[config.mk]
export PLATFORM = ihp-sg13g2
export DESIGN_NAME = mem_loader
export DESIGN_NICKNAME = d
export VERILOG_FILES = /design/src/rtl/mem_loader.sv
export SDC_FILE = /design/constraint.sdc
export NUM_CORES = 1
export LEC_CHECK = 0
export ABC_AREA = 1
export BUFFER_PORTS_ARGS = -buffer_cell sg13g2_buf_2
export CAP_MARGIN = 20
export CELL_PAD_IN_SITES_DETAIL_PLACEMENT = 0
export CELL_PAD_IN_SITES_GLOBAL_PLACEMENT = 1
export CORE_ASPECT_RATIO = 1.25
export CORE_MARGIN = 20
export CORE_UTILIZATION = 49
export DETAILED_ROUTE_END_ITERATION = 6
export PLACE_DENSITY = 0.8
export SKIP_CTS_REPAIR_TIMING = 1
export SYNTH_ARGS = -nofsm -noshare
export SYNTH_HDL_FRONTEND = slang
export SYNTH_SLANG_ARGS = --single-unit
export TNS_END_PERCENT = 10
[constraint.sdc]
create_clock -name clock -period 2.8 [get_ports clock]
set_input_delay 0.14 -clock clock [delete_from_list [all_inputs] [get_ports clock]]
set_output_delay 0.14 -clock clock [all_outputs]
set_load 0.1 [all_outputs]
[src/rtl/mem_loader.sv]
// mem_loader: buffers an image stream and writes it from START_ADDR in 16/8/4/1-word bursts; define LOADER_CHECKSUM_EN to add a checksum output
module mem_loader #(
  parameter int                    DATA_WIDTH  = 32,
  parameter int                    ADDR_WIDTH  = 32,
  parameter logic [ADDR_WIDTH-1:0] START_ADDR  = 32'h80020000,
  parameter int                    DEPTH_WORDS = 262144
) (
  input  logic                  clock,
  input  logic                  reset,
  input  logic                  start,
  input  logic [DATA_WIDTH-1:0] word_in,
  input  logic                  word_valid,
  input  logic                  word_last,
  output logic                  word_ready,
  output logic [ADDR_WIDTH-1:0] mem_address,
  output logic [DATA_WIDTH-1:0] mem_data_in,
  output logic [1:0]            mem_access_size,
  output logic                  mem_rw,
  output logic                  mem_enable,
  input  logic                  mem_busy,
  output logic                  done,
  output logic                  error,
  output logic [ADDR_WIDTH-1:0] words_written
`ifdef LOADER_CHECKSUM_EN
  ,
  output logic [DATA_WIDTH-1:0] checksum
`endif
);
  typedef enum logic [2:0] {IDLE, FILL, BURST, FLUSH, DONE, ERR} state_t;
  localparam logic [ADDR_WIDTH:0] limit = {1'b0, START_ADDR} + ((ADDR_WIDTH+1)'(DEPTH_WORDS) << 2);
  state_t                state, state_nx;
  logic [DATA_WIDTH-1:0] buffer [16];
  logic [4:0]            cnt, len, len_nx;
  logic [3:0]            rd, beat, rd_idx;
  logic [ADDR_WIDTH-1:0] ptr;
  logic                  last_seen, accept, fits, launch, restart, beat_done, burst_end;
  assign restart   = start && (state == IDLE || state == DONE);
  assign accept    = word_valid && state == FILL && cnt < 5'd16;
  assign len_nx    = state != FLUSH ? 5'd16 : cnt >= 5'd8 ? 5'd8 : cnt >= 5'd4 ? 5'd4 : 5'd1;
  assign fits      = ({1'b0, ptr} + ((ADDR_WIDTH+1)'(len_nx) << 2)) <= limit;
  assign launch    = (state == FILL || state == FLUSH) && state_nx == BURST;
  assign beat_done = state == BURST && !mem_busy;
  assign burst_end = beat_done && beat == 4'(len - 5'd1);
  assign rd_idx    = rd + beat;
  // state register
  always_ff @(posedge clock) begin
    state <= reset ? IDLE : state_nx;
  end
  // next state: the overflow check gates every burst launch
  always_comb begin
    state_nx = state;
    case (state)
      IDLE, DONE: state_nx = start ? FILL : state;
      FILL:       state_nx = accept && cnt == 5'd15 ? (fits ? BURST : ERR) : accept && word_last ? FLUSH : FILL;
      BURST:      state_nx = !burst_end ? BURST : !last_seen ? FILL : cnt == len ? DONE : FLUSH;
      FLUSH:      state_nx = cnt == 5'd0 ? DONE : fits ? BURST : ERR;
      default:    state_nx = state;
    endcase
  end
  // outputs decoded from state; mem_* only change on beat completion so a stall freezes them
  always_comb begin
    word_ready      = state == FILL && cnt < 5'd16;
    mem_enable      = state == BURST;
    mem_rw          = state != BURST;
    mem_address     = ptr;
    mem_data_in     = state == BURST ? buffer[rd_idx] : '0;
    mem_access_size = state != BURST ? 2'b00 : len == 5'd16 ? 2'b11 : len == 5'd8 ? 2'b10 : len == 5'd4 ? 2'b01 : 2'b00;
    done            = state == DONE;
    error           = state == ERR;
  end
  // word buffer storage; emptiness is tracked by cnt so no reset is needed
  always_ff @(posedge clock) begin
    if (accept) buffer[cnt[3:0]] <= word_in;
  end
  // fill count, read offset, beat counter, write pointer and commit count
  always_ff @(posedge clock) begin
    if (reset) begin
      cnt           <= '0;
      rd            <= '0;
      beat          <= '0;
      len           <= '0;
      last_seen     <= 1'b0;
      ptr           <= START_ADDR;
      words_written <= '0;
    end else begin
      if (restart) begin
        cnt           <= '0;
        rd            <= '0;
        last_seen     <= 1'b0;
        ptr           <= START_ADDR;
        words_written <= '0;
      end
      if (accept) begin
        cnt       <= cnt + 5'd1;
        last_seen <= word_last;
      end
      if (launch) begin
        len  <= len_nx;
        beat <= '0;
      end
      if (beat_done) beat <= beat + 4'd1;
      if (burst_end) begin
        cnt           <= cnt - len;
        rd            <= rd + len[3:0];
        ptr           <= ptr + (ADDR_WIDTH'(len) << 2);
        words_written <= words_written + ADDR_WIDTH'(len);
      end
    end
  end
`ifdef LOADER_CHECKSUM_EN
  // running sum of committed words, restarted with each load
  always_ff @(posedge clock) begin
    if (reset || restart) checksum <= '0;
    else if (beat_done) checksum <= checksum + mem_data_in;
  end
`endif
endmodule

# Word level (Yosys, flattened, before mapping)
# Memory sizes are Yosys's and may differ from the RTL's.
# Cells that the tools add are included.
[word_totals]
regBits = 86
latchBits = 0
ramBits = 512
mem_bits_ro = 0
input_bits = 38
out_inout_bits = 103
mem_count = 1
[op_classes]
addsub = 9
mul = 0
div = 0
magnitude_cmp = 4
eq_ne = 14
shifts = 0
n_mux = 32
n_bitwise = 0
reduce_logical = 19
[memory_table]
columns = ["name", "depth", "width", "rd", "rd_clocked_by_memory_dff", "wr", "line_no", "source"]
rows = [
  ["buffer", 16, 32, 1, 0, 1, "32", "logic [DATA_WIDTH-1:0] buffer [16];"],
]
[op_table]
columns = ["op", "n"]
rows = [
  ["2-to-1 mux 32 bit", 5],
  ["adder 32 x 7 -> 33 bit", 1],
  ["<= comparator 33 x 32 -> 1 bit, second input constant", 1],
  ["adder 32 x 5 -> 32 bit", 1],
  ["adder 32 x 7 -> 32 bit", 1],
  ["2-to-1 mux 3 bit", 8],
  ["2-to-1 mux 4 bit", 5],
  ["2-to-1 mux 5 bit", 4],
  ["case mux 3 bit (4 select lines)", 1],
  ["== test 5 x 4 -> 1 bit, second input constant", 2],
  ["== test 3 x 2 -> 1 bit, second input constant", 3],
  ["logical AND 1 bit", 9],
  ["adder 4 bit", 2],
  ["2-to-1 mux 2 bit", 4],
  ["== test 3 bit, second input constant", 2],
  ["!= test 3 x 2 -> 1 bit, second input constant", 2],
  ["nonzero test 2 bit", 3],
  ["adder 5 x 1 -> 5 bit, second input constant", 1],
  ["== test 5 x 3 -> 1 bit, second input constant", 1],
  ["== test 5 bit", 1],
  ["== test 5 bit, second input constant", 1],
  ["greater-or-equal comparator 5 x 3 -> 1 bit, second input constant", 1],
  ["greater-or-equal comparator 5 x 4 -> 1 bit, second input constant", 1],
  ["zero test 5 bit", 1],
  ["other kinds (12)", 17],
]

# Longest topological paths before layout
# Gate-level depths: netlist (run 1).
[logic_depth]
depth_word = 13
ltp_mapped = 29
depth_no_buf = 24

# Worst setup path after synthesis (run 1)
# No wires, ideal clock.
[synth_timing]
path_type = "flip-flop to flip-flop"
from = "reg ptr[2], in the netlist mem_address[2]"
to = "reg len[4]"
t_arrival_ns = 2.261
required_time_ns = 2.674
setup_slack_ns = 0.413
path_stages_with_launch = 25
cell_sequence = "dfrbpq_1 -> buf_2 -> nand2_1 -> inv_1 -> nand3_1 -> o21ai_1 -> nand2_2 -> nand3_1 -> nand3_1 -> buf_4 -> nor3_2 -> buf_8 -> nand2_2 -> nor2_2 -> nand2_2 -> nand2_1 -> nand2_1 -> nor3_1 -> nand4_1 -> nand2_2 -> nand2_2 -> buf_8 -> inv_8 -> nor2_2 -> nor3_2"
[synth_between]
elab_chain_len = 7
[synth_lines]
columns = ["element", "line_no", "source"]
rows = [
  ["from (decl)", "35", "logic [ADDR_WIDTH-1:0] ptr;"],
  ["from (signal assigned)", "105", "ptr <= ptr + (ADDR_WIDTH'(len) << 2);"],
  ["adder 32 x 7 -> 33 bit (*)", "40", "assign fits = ({1'b0, ptr} + ((ADDR_WIDTH+1)'(len_nx) << 2)) <= limit;"],
  ["<= comparator 33 x 32 -> 1 bit (*)", "40", ""],
  ["2-to-1 mux 3 bit (*)", "54, 56", ""],
  ["2-to-1 mux 3 bit (on tied branches)", "56, 54", ""],
  ["case mux 3 bit (4 select lines) (*)", "52", "case (state)"],
  ["== test 3 x 2 -> 1 bit (*)", "41", "assign launch = (state == FILL || state == FLUSH) && state_nx == BURST;"],
  ["logical AND 1 bit (*)", "41", ""],
  ["to (signal assigned)", "98", "len <= len_nx;"],
  ["to (decl)", "33", "logic [4:0] cnt, len, len_nx;"],
]
# Every way passes the cells marked *; elsewhere a longest branch is shown, timed or not.
# A chain may end at the register's enable or synchronous reset.

# Worst setup path in the final report (run 1)
[layout_timing]
from = "reg state[2]"
to = "reg len[0]"
[layout_between]
elab_chain_len = 9
[layout_lines]
columns = ["element", "line_no", "source"]
rows = [
  ["from (decl)", "31", "state_t state, state_nx;"],
  ["from (signal assigned)", "47", "state <= reset ? IDLE : state_nx;"],
  ["!= test 3 x 2 -> 1 bit or == test 3 x 1 -> 1 bit (tied branches)", "-", ""],
  ["2-to-1 mux 5 bit or logical AND 1 bit (tied branches)", "39, 38", ""],
  ["adder 32 x 7 -> 33 bit or logical AND 1 bit (tied branches)", "40, 38", ""],
  ["<= comparator 33 x 32 -> 1 bit or logical AND 1 bit (tied branches)", "40, 54", ""],
  ["2-to-1 mux 3 bit or 2-to-1 mux 2 bit (tied branches)", "54, 56", ""],
  ["2-to-1 mux 3 bit (on tied branches)", "56, 54", ""],
  ["case mux 3 bit (4 select lines)", "52", ""],
  ["== test 3 x 2 -> 1 bit", "41", ""],
  ["logical AND 1 bit", "41", ""],
]
# Parallel ways exist; a longest one is shown, timed or not.

==> results.sh, run 1 <==
export IMPL_vias=26160
export IMPL_hpwl_um=90130
export IMPL_yosys_area_top_type="dfrbpq_1"
export IMPL_finalWeightedCongestion=0.5208
export IMPL_period_needed_ps=2636
export IMPL_timing_worst_setup_path_type="flip-flop to flip-flop"
export IMPL_post_route_cells_drive_above_1_share=0.08032
export IMPL_setup_viol_count_final=0
export IMPL_ff2ff_path_depth=23
export IMPL_num_antenna_cells=0
export IMPL_num_nets_final=4715
export IMPL_relSlewSlack=0.8104
export IMPL_top_layer="Metal4"
export IMPL_tritoncts="done"
export IMPL_startpoint_type="flip-flop"
export IMPL_hold_depth=3
export IMPL_r2r_slack_ps=160
export IMPL_final_common_cell="o21ai_1"
export IMPL_antenna_found_initial=0
export IMPL_io_buffers=138
export IMPL_clockBufferDepth=3
export IMPL_fill_cells=6095
export IMPL_pwr_density_cell_nw_per_um2=306.8
export IMPL_final_cell_mix="791 x o21ai_1, 758 x nand2_1, 595 x tiehi, 594 x dfrbpq_1, 403 x buf_1"
export IMPL_endpoint="len[0]"
export IMPL_grt_first_pass_wirelength_um=177200
export IMPL_root_buffer="buf_16"
export IMPL_violations="fanout limit"
export IMPL_tightest_slew_ps=475.5
export IMPL_worstPathRequired_ps=3010
export IMPL_path_max_fanout=8
export IMPL_start_util=0.4983
export IMPL_overflow=0
export IMPL_r2r_end="len[0]"
export IMPL_tns_ps=0
export IMPL_skew_ps=11.90
export IMPL_nWellTaps=0
export IMPL_ant_nets=0
export IMPL_syn_area_per_cell_sq_um=15.02
export IMPL_wl_per_cell_um=24.83
export IMPL_clock_sinks=595
export IMPL_die_area_sq_um=142100
export IMPL_rows=98
export IMPL_drv_fanout=1
export IMPL_multiInputGateArea_sq_um=22980
export IMPL_max_freq_ghz=0.3794
export IMPL_die_y_um=416.5
export IMPL_finalWirelength_um=116200
export IMPL_peakVddDrop_mv=10.96
export IMPL_min_period_over_period=0.9413
export IMPL_ios=141
export IMPL_netlist_instances=3699
export IMPL_cp_end_kind="flip-flop"
export IMPL_drt_pass1_iter_count=5
export IMPL_routed_via_density=5.588
export IMPL_status="finished with violations"
export IMPL_core_sq_um=111500
export IMPL_fp_dieW_um=341.2
export IMPL_synth_distinct_cells=37
export IMPL_wl_metal3_um=49350
export IMPL_seq_area_frac_synth=0.5247
export IMPL_dp_cells=4567
export IMPL_r2r_start="state[2]"
export IMPL_synth_warnings=1
export IMPL_hp_class="input pin to flip-flop"
export IMPL_ys_top_cells_by_area="dfrbpq_1 52%, o21ai_1 13%, nand2_1 9.9%"
export IMPL_report_final_slew_viol_count=0
export IMPL_clk_pin_slew_ps=20
export IMPL_synth_seq_cells=595
export IMPL_final_cells=4681
export IMPL_rsz0062_at_grt="no"
export IMPL_ys_flop_type="dfrbpq_1"
export IMPL_route_metal4_wl_um=3041
export IMPL_cap_violations=0
export IMPL_htree_num_levels=4
export IMPL_grt_use_total=0.1057
export IMPL_drc_errors=0
export IMPL_p_leak_nw=3101
export IMPL_drt_initial_drc_count=1255
export IMPL_worstSetupStartpoint="state[2]"
export IMPL_wl_metal2_um=63830
export IMPL_netlist_area_sq_um=55550
export IMPL_syn_to_final_growth_pct=20.34
export IMPL_yosysTopAreaCellShare=0.5247
export IMPL_grt_max_degree=17
export IMPL_cp_arrival_ps=2850
export IMPL_cts_made_buffers=92
export IMPL_clock_latency_ps=340
export IMPL_hold_viol=0
export IMPL_regArea_sq_um=29150
export IMPL_grt_pass1_vias=26080
==> cells by family (layout without fill, tap and decap cells) <==
family | count (synthesis) | count (layout) | synth area share
simple gates | 1515 | 1515 | 0.2251
compound gates | 1080 | 1080 | 0.1790
other cells | 2 | 597 | 0.0002613
flops | 595 | 595 | 0.5247
xor+xnor | 36 | 36 | 0.009407
buf+inv | 471 | 858 | 0.06144
==> worst max-delay path: stages, from the launching register on <==
cell,delay [ps]
dfrbpq_1,250
inv_8,40
nand3_1,180
nor2_2,130
nor2_2,60
o21ai_1,170
nand2_2,80
nand3_1,100
nand3_1,150
buf_1,140
nor3_2,150
nand3_1,170
nand2_2,60
nand2_2,70
nor2_2,60
nand2_1,60
nor2_1,60
nand4_1,120
nand2_2,110
nand2_2,90
buf_4,130
inv_8,40
nor2_2,30
nor3_2,70
==> worst min path at each step <==
stage / from / to / slack [ps]
floorplan: buffer[11][0] / buffer[11][0] / 270
global placement: buffer[15][21] / buffer[15][21] / 270
detailed placement: buffer[3][28] / buffer[3][28] / 280
CTS: word_in[27] / buffer[14][27] / -60
global route: word_in[13] / buffer[10][13] / 0.8
finish: word_in[10] / buffer[11][10] / 50
==> cell type report <==
class / instances / area share
flip-flops and latches: 595 / 0.4360
multi-input cells: 2631 / 0.3437
repair buffers: 616 / 0.07634
clock buffers: 98 / 0.06649
tie cells: 597 / 0.06481
inverters: 144 / 0.01259
==> power by group <==
| group | internal (mW) | switching [mW] |
|---|---|---|
| clock network | 5.08 | 2.60 |
| registers | 11.9 | 0.0860 |
| logic | 0.308 | 0.554 |
==> Yosys cell counts (all sizes together) (11+ instances only) <==
| master | number |
|---|---|
| a21oi | 254 |
| a221oi | 19 |
| a22oi | 13 |
| and2 | 129 |
| buf | 327 |
| dfrbpq | 595 |
| inv | 144 |
| nand2 | 776 |
| nand2b | 39 |
| nand3 | 85 |
| nand4 | 11 |
| nor2 | 104 |
| nor2b | 298 |
| nor3 | 51 |
| o21ai | 791 |
| xnor2 | 28 |
==> per-stage QoR <==
step	setup slack [ps]	hold slack, ps	power (mW)	cell area, sq um	util
floorplan	412.9	265.8	12.66	59870	-
global placement	91.25	274.7	12.89	62160	0.5575
detailed placement	27.57	278.7	12.90	62160	0.5575
CTS	20.32	-60.04	20.57	66600	0.5974
global route	5.669	0.8484	21.01	66850	0.5996
finish	164.4	51.58	20.51	66850	0.5996
==> per-layer routing <==
metal	GRT usage	vias to the layer above
Metal5	0	-
Metal4	0.001225	0
Metal3	0.1644	401
Metal2	0.2679	11720
Metal1	-	14030
==> registers in the layout (all words and copies together) (netlist names) <==
name and cells:
words_written 32, mem_address 30, rd 4, beat 4, state 3, len 4, cnt 5, buffer 512
last_seen 1
No activity file was read; power rests on OpenSTA's default activity.
==> run 2, diff against run 1 <==
--- a/config.mk
+++ b/config.mk
@@ -14,7 +14,9 @@
 export CORE_MARGIN = 20
 export CORE_UTILIZATION = 49
 export DETAILED_ROUTE_END_ITERATION = 6
+export GPL_TIMING_DRIVEN = 0
 export PLACE_DENSITY = 0.8
+export RECOVER_POWER = 100
 export SKIP_CTS_REPAIR_TIMING = 1
 export SYNTH_ARGS = -nofsm -noshare
 export SYNTH_HDL_FRONTEND = slang
==> run 2 against run 1 <==
  * The run still ends with fanout limit unresolved
  * Cell area is 2.4% higher
  * Non-clock buffer count rose by 142
  * Combinational power increased by 13%
  * Via count is 7.5% higher
  * Final cell count up 3.0%
  * Clock skew down 1.5 ps
  * Fmax down 0.52%
  * Sequential cell count stayed put
  * Count of clock-buffer cells in the layout did not move
  * Highest routed layer is now Metal5
==> results.sh, run 2 (synthesis gave the netlist of run 1 again) <==
export IMPL_status="finished with violations"
export IMPL_violations="fanout limit"
export IMPL_die_area_sq_um=142100
export IMPL_period_needed_ps=2649
export IMPL_hold_viol=0
export IMPL_timing_worst_setup_path_type="flip-flop to primary output"
export IMPL_num_antenna_cells=0
export IMPL_r2r_start="cnt[4]"
export IMPL_tritoncts="done"
export IMPL_tightest_slew_ps=481.3
export IMPL_hold_depth=4
export IMPL_relSlewSlack=0.8081
export IMPL_cts_made_buffers=92
export IMPL_min_period_over_period=0.9462
export IMPL_cp_top_family="buffers and inverters"
export IMPL_clk_pin_slew_ps=20
export IMPL_vias=28130
export IMPL_drc_errors=0
export IMPL_path_buf_inv=9
export IMPL_r2r_end="len[0]"
export IMPL_r2r_slack_ps=170
export IMPL_hp_class="input pin to flip-flop"
export IMPL_pwr_density_cell_nw_per_um2=302.0
export IMPL_drt_initial_drc_count=1890
export IMPL_startpoint_type="flip-flop"
export IMPL_wl_metal2_um=78950
export IMPL_core_sq_um=111500
export IMPL_clockBufferDepth=3
export IMPL_crit_slowest_cell="dfrbpq_1"
export IMPL_seq_power_share=0.579
export IMPL_hpwl_um=118200
export IMPL_ff2ff_path_depth=29
export IMPL_regArea_sq_um=29150
export IMPL_cap_violations=0
export IMPL_cp_depth=14
export IMPL_rsz0062_at_grt="yes"
export IMPL_switching_power_mw=3.383
export IMPL_finalWirelength_um=145100
export IMPL_power_total_mw=20.68
export IMPL_ant_nets=0
export IMPL_p_clk_frac=0.374
export IMPL_worstPathRequired_ps=2660
export IMPL_syn_to_final_growth_pct=23.27
export IMPL_rows=98
export IMPL_start_util=0.4983
export IMPL_die_y_um=416.5
export IMPL_finalWeightedCongestion=0.5297
export IMPL_clock_latency_ps=340
export IMPL_critPathMostFrequentCell="buf_4"
export IMPL_peakVddDrop_mv=9.615
export IMPL_routed_via_density=5.832
export IMPL_route_metal4_wl_um=7840
export IMPL_max_freq_ghz=0.3775
export IMPL_fp_dieW_um=341.2
export IMPL_fill_cells=6158
export IMPL_p_leak_nw=2993
export IMPL_place_ws_ps=-571.6
export IMPL_endpoint="mem_data_in[26]"
export IMPL_cp_end_kind="primary output"
export IMPL_htree_num_levels=4
export IMPL_intPower_mw=17.29
export IMPL_num_nets_final=4857
export IMPL_switching_share=0.1636
export IMPL_wl_metal3_um=58260
export IMPL_io_buffers=137
export IMPL_worstSetupStartpoint="rd[0]"
export IMPL_nWellTaps=0
export IMPL_path_max_fanout=8
export IMPL_wl_per_cell_um=30.08
export IMPL_fin_util=0.6142
export IMPL_grt_pass1_vias=27240
export IMPL_grt_first_pass_wirelength_um=210500
export IMPL_final_cell_mix="791 x o21ai_1, 752 x nand2_1, 604 x buf_1, 595 x tiehi, 594 x dfrbpq_1"
export IMPL_p_comb_frac=0.047
export IMPL_clock_sinks=595
export IMPL_multiInputGateArea_sq_um=23110
export IMPL_largest_reg_flops=512
export IMPL_antenna_found_initial=2
export IMPL_final_common_cell="o21ai_1"
export IMPL_setup_viol_count_final=0
export IMPL_report_final_slew_viol_count=0
export IMPL_overflow=0
export IMPL_max_stage_delay_ps=180
export IMPL_skew_ps=10.40
export IMPL_cp_arrival_ps=2510
export IMPL_ios=141
export IMPL_grt_max_degree=17
export IMPL_root_buffer="buf_16"
export IMPL_crit_chain="buf_1 -> xnor2_1 -> buf_8 -> buf_4 -> buf_4 -> buf_4 -> buf_4 -> buf_1 -> buf_2 -> a21oi_1 -> o21ai_1 -> a21oi_1 -> a21oi_2 -> buf_8"
export IMPL_grt_use_total=0.1316
export IMPL_setup_slack_ps=150.7
export IMPL_drv_fanout=1
export IMPL_drt_pass1_iter_count=5
export IMPL_post_route_cells_drive_above_1_share=0.07298
## run 2: worst reg2reg max path: cells and delay by family (launching register included)
| family | cells | stage delay [ps] |
|---|---|---|
| AOI/OAI and AO/OA | 1 | 180 |
| buffers and inverters | 7 | 560 |
| DFF | 1 | 180 |
| and+or+nand+nor | 21 | 1580 |
## run 2: worst min path at each step
| stage | startpoint | endpoint | slack, ps |
|---|---|---|---|
| floorplan | buffer[11][0] | buffer[11][0] | 270 |
| global placement | buffer[5][6] | buffer[5][6] | 270 |
| detailed placement | buffer[3][16] | buffer[3][16] | 280 |
| CTS | word_last | last_seen | -40 |
| global route | mem_busy | beat[3] | 20 |
| finish | mem_busy | beat[3] | 70 |
## run 2: stage by stage
stage                     hold WS, ps  std cells  TNS (ps)  cell area (sq um)
after floorplan                 265.8       4294         0              59870
after global placement          274.7       4431     -5839              61110
after detailed placement        278.5       4706    -13580              63110
after CTS                      -36.59       4804    -26960              67550
after global routing            22.96       4823    -295.6              68480
final                           72.31       4823         0              68480
## run 2: layout make-up
class | instances | area share
sequential | 595 | 0.4257
multi-input combinational | 2631 | 0.3375
clock buffer | 98 | 0.06492
tie | 597 | 0.06327
timing repair buffer | 431 | 0.05723
buffer | 327 | 0.03908
inverter | 144 | 0.01229
## run 2: power by group through the flow
stage          sequential, mW  clock [mW]  combinational, mW
6_report                 12.0        7.74              0.978
2_1_floorplan            12.0           0              0.626
5_1_grt                  12.0        8.08               1.08
3_3_place_gp             12.0           0              0.871
3_5_place_dp             12.1           0              0.927
4_1_cts                  12.0        7.76              0.931
## run 2: routing by layer
layer	part of all wire	track usage	vias to the layer above
Metal5	0.00026	0	-
Metal4	0.054	0.005499	8
Metal3	0.40	0.1893	823
Metal2	0.54	0.3492	12980
Metal1	-	-	14320
==> run 3, diff against run 2 <==
--- a/config.mk
+++ b/config.mk
@@ -17,6 +17,7 @@
 export GPL_TIMING_DRIVEN = 0
 export PLACE_DENSITY = 0.8
 export RECOVER_POWER = 100
+export SETUP_SLACK_MARGIN = 0.2
 export SKIP_CTS_REPAIR_TIMING = 1
 export SYNTH_ARGS = -nofsm -noshare
 export SYNTH_HDL_FRONTEND = slang
==> run 3 against run 2 <==
  * The flow still finishes with violations (fanout limit)
  * Clock skew about the same
  * Highest routed layer unchanged
  * Die area unchanged
  * Final cell count up 0.10%
  * Via count up 0.15%
  * Sequential cell count unchanged
  * Worst setup slack worse by 13 ps
  * Register-to-register slack worse by 30 ps
  * First-iteration DRC count up 0.53%
  * Core utilization up 0.43 points
  * Non-clock buffer count up 5
  * Routed wire length up 0.13%
  * Critical endpoint is now len[2]
  * Fmax down 0.47%
==> results.sh, run 3 (synthesis gave the netlist of run 1 again) <==
export IMPL_routed_via_density=5.835
export IMPL_worstPathRequired_ps=3010
export IMPL_status="finished with violations"
export IMPL_vias=28170
export IMPL_drc_errors=0
export IMPL_hp_class="input pin to flip-flop"
export IMPL_hp_start="mem_busy"
export IMPL_tightest_slew_ps=444.1
export IMPL_drt_initial_drc_count=1900
export IMPL_grt_use_total=0.1316
export IMPL_path_max_fanout=8
export IMPL_start_util=0.4983
export IMPL_hold_viol=0
export IMPL_ant_nets=0
export IMPL_cts_made_buffers=92
export IMPL_report_final_slew_viol_count=0
export IMPL_drt_pass1_iter_count=5
export IMPL_clockBufferDepth=3
export IMPL_clock_latency_ps=340
export IMPL_skew_ps=10.78
export IMPL_wl_metal3_um=58140
export IMPL_startpoint_type="flip-flop"
export IMPL_final_common_cell="o21ai_1"
export IMPL_die_y_um=416.5
export IMPL_peakVddDrop_mv=7.168
export IMPL_rsz0062_at_grt="yes"
export IMPL_largest_reg_flops=512
export IMPL_cap_violations=0
export IMPL_place_ws_ps=-571.6
export IMPL_wl_per_cell_um=30.09
export IMPL_period_needed_ps=2662
export IMPL_hpwl_um=118200
export IMPL_worst_hold_slack_ps=64.04
export IMPL_min_period_over_period=0.9507
export IMPL_violations="fanout limit"
export IMPL_fin_util=0.6185
export IMPL_design_area_sq_um=68960
export IMPL_cp_top_family="simple AND/OR/NAND/NOR gates"
export IMPL_power_total_mw=20.69
export IMPL_final_cells=4828
export IMPL_r2r_start="cnt[4]"
export IMPL_fp_dieW_um=341.2
export IMPL_tns_ps=0
export IMPL_num_nets_final=4862
export IMPL_rows=98
export IMPL_finalWeightedCongestion=0.5297
export IMPL_cp_end_kind="flip-flop"
export IMPL_route_metal4_wl_um=7902
export IMPL_die_area_sq_um=142100
export IMPL_finalWirelength_um=145300
export IMPL_cp_arrival_ps=2870
export IMPL_grt_first_pass_wirelength_um=210500
export IMPL_clock_sinks=595
export IMPL_num_antenna_cells=0
export IMPL_dp_cells=4706
export IMPL_syn_to_final_growth_pct=24.14
export IMPL_p_leak_nw=2975
export IMPL_setup_viol_count_final=0
export IMPL_tritoncts="done"
export IMPL_path_buf_inv=7
export IMPL_placed_area_sq_um=63110
export IMPL_drv_fanout=1
export IMPL_wl_metal2_um=79150
export IMPL_relSlewSlack=0.8229
export IMPL_htree_num_levels=4
export IMPL_nWellTaps=0
export IMPL_grt_max_degree=17
export IMPL_antenna_found_initial=2
export IMPL_ios=141
export IMPL_setup_slack_ps=138.2
export IMPL_max_stage_delay_ps=180
export IMPL_final_cell_mix="791 x o21ai_1, 752 x nand2_1, 595 x tiehi, 594 x dfrbpq_1, 575 x buf_1"
export IMPL_core_sq_um=111500
export IMPL_grt_pass1_vias=27240
export IMPL_root_buffer="buf_16"
export IMPL_worstSetupStartpoint="cnt[4]"
export IMPL_crit_slowest_cell="dfrbpq_1"
export IMPL_pwr_density_cell_nw_per_um2=300.1
export IMPL_overflow=0
export IMPL_io_buffers=137
export IMPL_max_freq_ghz=0.3757
export IMPL_clk_pin_slew_ps=30
export IMPL_post_route_cells_drive_above_1_share=0.08368
export IMPL_timing_worst_setup_path_type="flip-flop to flip-flop"
[run 3: tightest hold or removal path: stages]
cell,delay (ps)
buf_2,60
nor2_2,60
nand3_1,50
a21oi_1,50
[run 3: where the power goes]
part	switching (mW)	internal, mW
registers	0.0791	11.9
clock network	2.65	5.08
logic	0.654	0.337
total	3.39	17.3
[run 3: final timing paths]
check,end,slack (ps),depth (start not counted)
max,len[2],140,29
min,beat[2],60,4
min reg2reg,buffer[15][22],280,2
max reg2reg,len[2],140,29
[run 3: cell type report]
class	count	area [sq um]
Sequential cell	595	29150
Buffer	327	2800
Tie cell	597	4333
Inverter	144	849.1
Multi-Input combinational cell	2631	23200
Clock buffer	98	4445
Timing Repair Buffer	436	4188
Fill cell	6128	42530
[run 3: layer usage]
metal / global-route usage / share of wire
Metal2: 0.3492 / 0.54
Metal3: 0.1893 / 0.40
Metal5: 0 / 0.00058
Metal4: 0.005499 / 0.054
